[config.mk]
export PLATFORM = ihp-sg13g2
export DESIGN_NAME = chunked_word_adder
export DESIGN_NICKNAME = d
export VERILOG_FILES = /design/src/rtl/chunked_word_adder.sv
export SDC_FILE = /design/constraint.sdc
export NUM_CORES = 1
export LEC_CHECK = 0
export ABC_AREA = 1
export BUFFER_PORTS_ARGS = -buffer_cell sg13g2_buf_2
export CAP_MARGIN = 20
export CORE_ASPECT_RATIO = 2
export CORE_MARGIN = 25
export CORE_UTILIZATION = 38
export CTS_CLUSTER_SIZE = 5
export DETAILED_ROUTE_END_ITERATION = 16
export SLEW_MARGIN = 5
export SYNTH_ARGS = -nofsm -noshare
export SYNTH_HDL_FRONTEND = slang
export SYNTH_SLANG_ARGS = --single-unit
[constraint.sdc]
create_clock -name clk -period 3.4 [get_ports clk]
set_input_delay 0.17 -clock clk [delete_from_list [all_inputs] [get_ports clk]]
set_output_delay 0.17 -clock clk [all_outputs]
set_load 0.01 [all_outputs]
[src/rtl/chunked_word_adder.sv]
// Multi-cycle WIDTH-bit adder: CHUNK bits per cycle, LSB slice first, registered inter-slice carry.
// Optional signed-overflow output is enabled by defining CHUNK_ADDER_SIGNED_OVF_EN.
module chunked_word_adder #(
    parameter int WIDTH = 32,
    parameter int CHUNK = 8
) (
    input  logic             clk,
    input  logic             rst,
    input  logic             in_valid,
    output logic             in_ready,
    input  logic [WIDTH-1:0] a,
    input  logic [WIDTH-1:0] b,
    input  logic             c_in,
    output logic             out_valid,
    input  logic             out_ready,
    output logic [WIDTH-1:0] sum,
    output logic             c_out
`ifdef CHUNK_ADDER_SIGNED_OVF_EN
    ,
    output logic             ovf
`endif
);

    localparam int NCHUNK = WIDTH / CHUNK;
    localparam int IDXW   = (NCHUNK > 1) ? $clog2(NCHUNK) : 1;
    localparam logic [IDXW-1:0] LAST_IDX = IDXW'(NCHUNK - 1);

    generate
        if (WIDTH % CHUNK != 0) begin : g_bad_chunk
            $error("chunked_word_adder: WIDTH must be a multiple of CHUNK");
        end
    endgenerate

    typedef enum logic [1:0] {
        IDLE,
        ADD,
        DONE
    } state_t;

    state_t            state;
    logic [WIDTH-1:0]  a_r;
    logic [WIDTH-1:0]  b_r;
    logic [WIDTH-1:0]  sum_r;
    logic              carry;
    logic [IDXW-1:0]   idx;

    logic [CHUNK-1:0]  slice_a;
    logic [CHUNK-1:0]  slice_b;
    logic [CHUNK-1:0]  slice_s;
    logic              slice_cy;
    logic [WIDTH-1:0]  sum_next;

    assign in_ready = (state == IDLE);

    // NOTE: every variable gets a value at the top of always_comb so no path can infer a latch.
    always_comb begin
        slice_a  = a_r[int'(idx)*CHUNK +: CHUNK];
        slice_b  = b_r[int'(idx)*CHUNK +: CHUNK];
        {slice_cy, slice_s} = {1'b0, slice_a} + {1'b0, slice_b} + {{CHUNK{1'b0}}, carry};
        sum_next = sum_r;
        sum_next[int'(idx)*CHUNK +: CHUNK] = slice_s;
    end

`ifdef CHUNK_ADDER_SIGNED_OVF_EN
    // Carry into the MSB is recovered from the MSB sum bit and its two operand bits.
    logic ovf_next;
    assign ovf_next = slice_cy ^ (slice_a[CHUNK-1] ^ slice_b[CHUNK-1] ^ slice_s[CHUNK-1]);
`endif

    // NOTE: state registers use non-blocking assignments so all updates see pre-edge values.
    always_ff @(posedge clk or posedge rst) begin
        if (rst) begin
            state     <= IDLE;
            a_r       <= '0;
            b_r       <= '0;
            sum_r     <= '0;
            carry     <= 1'b0;
            idx       <= '0;
            out_valid <= 1'b0;
            sum       <= '0;
            c_out     <= 1'b0;
`ifdef CHUNK_ADDER_SIGNED_OVF_EN
            ovf       <= 1'b0;
`endif
        end else begin
            case (state)
                IDLE: begin
                    if (in_valid) begin
                        a_r   <= a;
                        b_r   <= b;
                        carry <= c_in;
                        idx   <= '0;
                        state <= ADD;
                    end
                end
                ADD: begin
                    sum_r <= sum_next;
                    carry <= slice_cy;
                    if (idx == LAST_IDX) begin
                        state     <= DONE;
                        out_valid <= 1'b1;
                        sum       <= sum_next;
                        c_out     <= slice_cy;
`ifdef CHUNK_ADDER_SIGNED_OVF_EN
                        ovf       <= ovf_next;
`endif
                    end else begin
                        idx <= idx + 1'b1;
                    end
                end
                DONE: begin
                    if (out_ready) begin
                        state     <= IDLE;
                        out_valid <= 1'b0;
                        sum       <= '0;
                        c_out     <= 1'b0;
`ifdef CHUNK_ADDER_SIGNED_OVF_EN
                        ovf       <= 1'b0;
`endif
                    end
                end
                default: state <= IDLE;
            endcase
        end
    end

endmodule

==> flow_metrics.tcl <==
set metrics [dict create \
    worst_r2r_path_depth 20 \
    synthCells 569 \
    fp.dieW_um 169.1 \
    root_buffer "buf_8" \
    status "complete, but fails checks" \
    area_growth_pct 32.69 \
    syn_area_per_cell_sq_um 18.95 \
    start_kind "flop" \
    final_common_cell "dfrbpq_1" \
    viasPerCell 5.832 \
    cts-resized-gates 0 \
    path_class "flop to flop" \
    drv_slew 0 \
    min_path_cells 2 \
    path_common_cell "nand2_2" \
    cts.sinks 127 \
    seq_area_frac_synth_pct 57.70 \
    relSlewSlack_pct 84.21 \
    gp_congestion 0.5222 \
    worstPathArrival_ns 2.53 \
    insertion_delay_ns 0.37 \
    finalHoldViolCount 0 \
    drc 0 \
    min_to "a_r[22]$_DFFE_PP0P_" \
    num_rows 62 \
    rsz0062_at_grt "false" \
    taps 0 \
    grt_overflow_total 0 \
    drt_iter0_drc 195 \
    end_kind "flop" \
    grt_pass1_wl_um 34360 \
    slowest_delay_ns 0.28 \
    start_util_pct 38.81 \
    hold_class "primary input to flop" \
    first_pass_iters 4 \
    synth_area_sq_mm 0.01078 \
    synth.net_count 638 \
    finalCritPeriodShare_pct 67.55 \
    ios 104 \
    yosys.area_share.simple_pct 15.30 \
    cts.path.max_buffers 3 \
    cts_tree "built" \
    htree_levels 5 \
    tightest_slew_ns 0.3960 \
    ant_nets 0 \
    final_cell_mix "dfrbpq_1, buf_2, nand2_1" \
    grt_usage_pct 6.355 \
    crit_slowest_cell "xor2_1" \
    grt_pass1_vias 4892 \
    synth_cell_types 29 \
    synth_flop_cell "dfrbpq_1" \
    drive_above_1_share_pct 22.81 \
    drv_fanout 1 \
    synth-compound-area-share_pct 9.603 \
    r2r_start "idx[0]$_DFFE_PP0P_" \
    core_sq_mm 0.02779 \
    r2r_slack_ns 1.10 \
    path_cells "buf_1, buf_1, inv_8, nor2_2, nand2_2, inv_1, nor2b_1, nand2_2, nand2_2, nand2_2, nor2b_2, nor2b_2, nand2_2, nand3_1, nand2_2, nand2_2, nand2_2, xor2_1, a21oi_1, o21ai_1" \
    synth_comb_area_leader "simple AND/OR/NAND/NOR gates" \
    fin_crit_ns 2.297 \
    die_h_um 288.2 \
    num_antenna_cells 0 \
    synth_xor_area_share_pct 1.481 \
    dr_total_vias 4730 \
    fmax_ghz 0.4354 \
    hpwl_um 17720 \
    drv_cap 0 \
    cts_made_buffers 49 \
    cp_max_fo 7 \
    antenna_found_initial 0 \
    wirelength_um 23000 \
    tns_ns 0 \
    fin_skew_ns 0.005881 \
    numPortBuffers 103 \
    clk_pin_slew_ns 0.03 \
    wl_per_cell_um 28.36 \
    die-area_sq_mm 0.04874 \
    grt_max_degree 17 \
    worstHoldStart "a[22]" \
    setup_viol 0 \
    cp_data_required_time_ns 3.63 \
    ys_ff_latch 127 \
    synth_mux_area_share_pct 10.43 \
    worst_r2r_endpoint "sum[21]$_DFFE_PP0P_" \
    ys_warn_count 1 \
    violations "max-fanout violations" \
    nNetsFinal 881 \
]
-- area by class of cell --
type                            instances  area (sq um)
Clock inverter                          1         5.443
Fill cell                            1509         13480
Timing Repair Buffer                  227          2415
Inverter                               30         192.3
Multi-Input combinational cell        377          3970
Sequential cell                       127          6222
Clock buffer                           49          1504
-- registers in the layout (all words and copies together) (netlist names) --
register   cells
b_r           32
idx            2
c_out          1
out_valid      1
sum_r         24
sum           32
state          2
carry          1
a_r           32
-- synth_stat cells (2+ instances only) --
| cell type | n | share of area, % |
|---|---|---|
| a21oi_1 | 44 | 3.7 |
| a21oi_2 | 4 | 0.54 |
| a221oi_1 | 2 | 0.27 |
| a22oi_1 | 16 | 1.6 |
| and2_1 | 4 | 0.34 |
| buf_1 | 26 | 1.8 |
| buf_8 | 6 | 1.3 |
| dfrbpq_1 | 127 | 58 |
| inv_1 | 26 | 1.3 |
| inv_2 | 2 | 0.13 |
| inv_8 | 2 | 0.34 |
| mux2_1 | 62 | 10 |
| nand2_1 | 71 | 4.8 |
| nand2_2 | 19 | 1.9 |
| nand2b_1 | 11 | 0.93 |
| nand3_1 | 23 | 1.9 |
| nand4_1 | 3 | 0.30 |
| nor2_1 | 35 | 2.4 |
| nor2_2 | 4 | 0.40 |
| nor2b_1 | 24 | 2.0 |
| nor2b_2 | 2 | 0.24 |
| o21ai_1 | 40 | 3.4 |
| xnor2_1 | 5 | 0.67 |
| xor2_1 | 6 | 0.81 |
-- worst max-delay path: cells and delay by family (launching register included) --
family,cells,cell delay (ns)
AOI/OAI and AO/OA,2,0.28
xor gates and xnor gates,1,0.28
buffers and inverters,4,0.49
DFF,1,0.23
and+or+nand+nor,13,0.87
-- kinds of logic after synthesis --
kind of cell / Yosys count
simple gates: 197
flops: 127
compound gates: 107
buf+inv: 65
mux: 62
xor+xnor: 11
-- worst max path at each step --
stage | from | to | cells after the start
6_report | idx[0]$_DFFE_PP0P_ | sum[21]$_DFFE_PP0P_ | 20
5_1_grt | idx[0]$_DFFE_PP0P_ | sum[22]$_DFFE_PP0P_ | 22
4_1_cts | idx[0]$_DFFE_PP0P_ | sum[5]$_DFFE_PP0P_ | 20
3_5_place_dp | idx[0]$_DFFE_PP0P_ | sum[21]$_DFFE_PP0P_ | 20
3_3_place_gp | idx[0]$_DFFE_PP0P_ | sum[22]$_DFFE_PP0P_ | 22
2_1_floorplan | rst | a_r[0]$_DFFE_PP0P_ | 1
-- metal layers --
layer | wire length, um | GRT usage (%) | share of wire [%] | vias up
Metal1 | - | - | - | 2495
Metal2 | 12890 | 16.60 | 56 | 2151
Metal3 | 9662 | 9.294 | 42 | 82
Metal4 | 451 | 0.2886 | 2.0 | 2
Metal5 | 1 | 0 | 0.0043 | -
-- what timing repair did --
action,CTS,global route
endpoints found under the hold margin,57,7
hold buffers,57,7
setup buffers,0,0
-- metrics by stage --
step           setup WS (ns)  utilization [%]  hold WS [ns]  area, sq um  cells
2_1_floorplan         0.8498                -        0.2509        10780    569
3_5_place_dp           1.126            42.30        0.2802        11750    697
5_1_grt               0.9460            51.50      0.003528        14310    811
6_report               1.103            51.50       0.01584        14310    811
3_3_place_gp           1.240            42.30        0.2793        11750    697
4_1_cts                1.111            51.08     0.0008472        14190    804
Power is not shown: default switching activity piles up to over one toggle a cycle in this logic, so the estimate is an artifact.
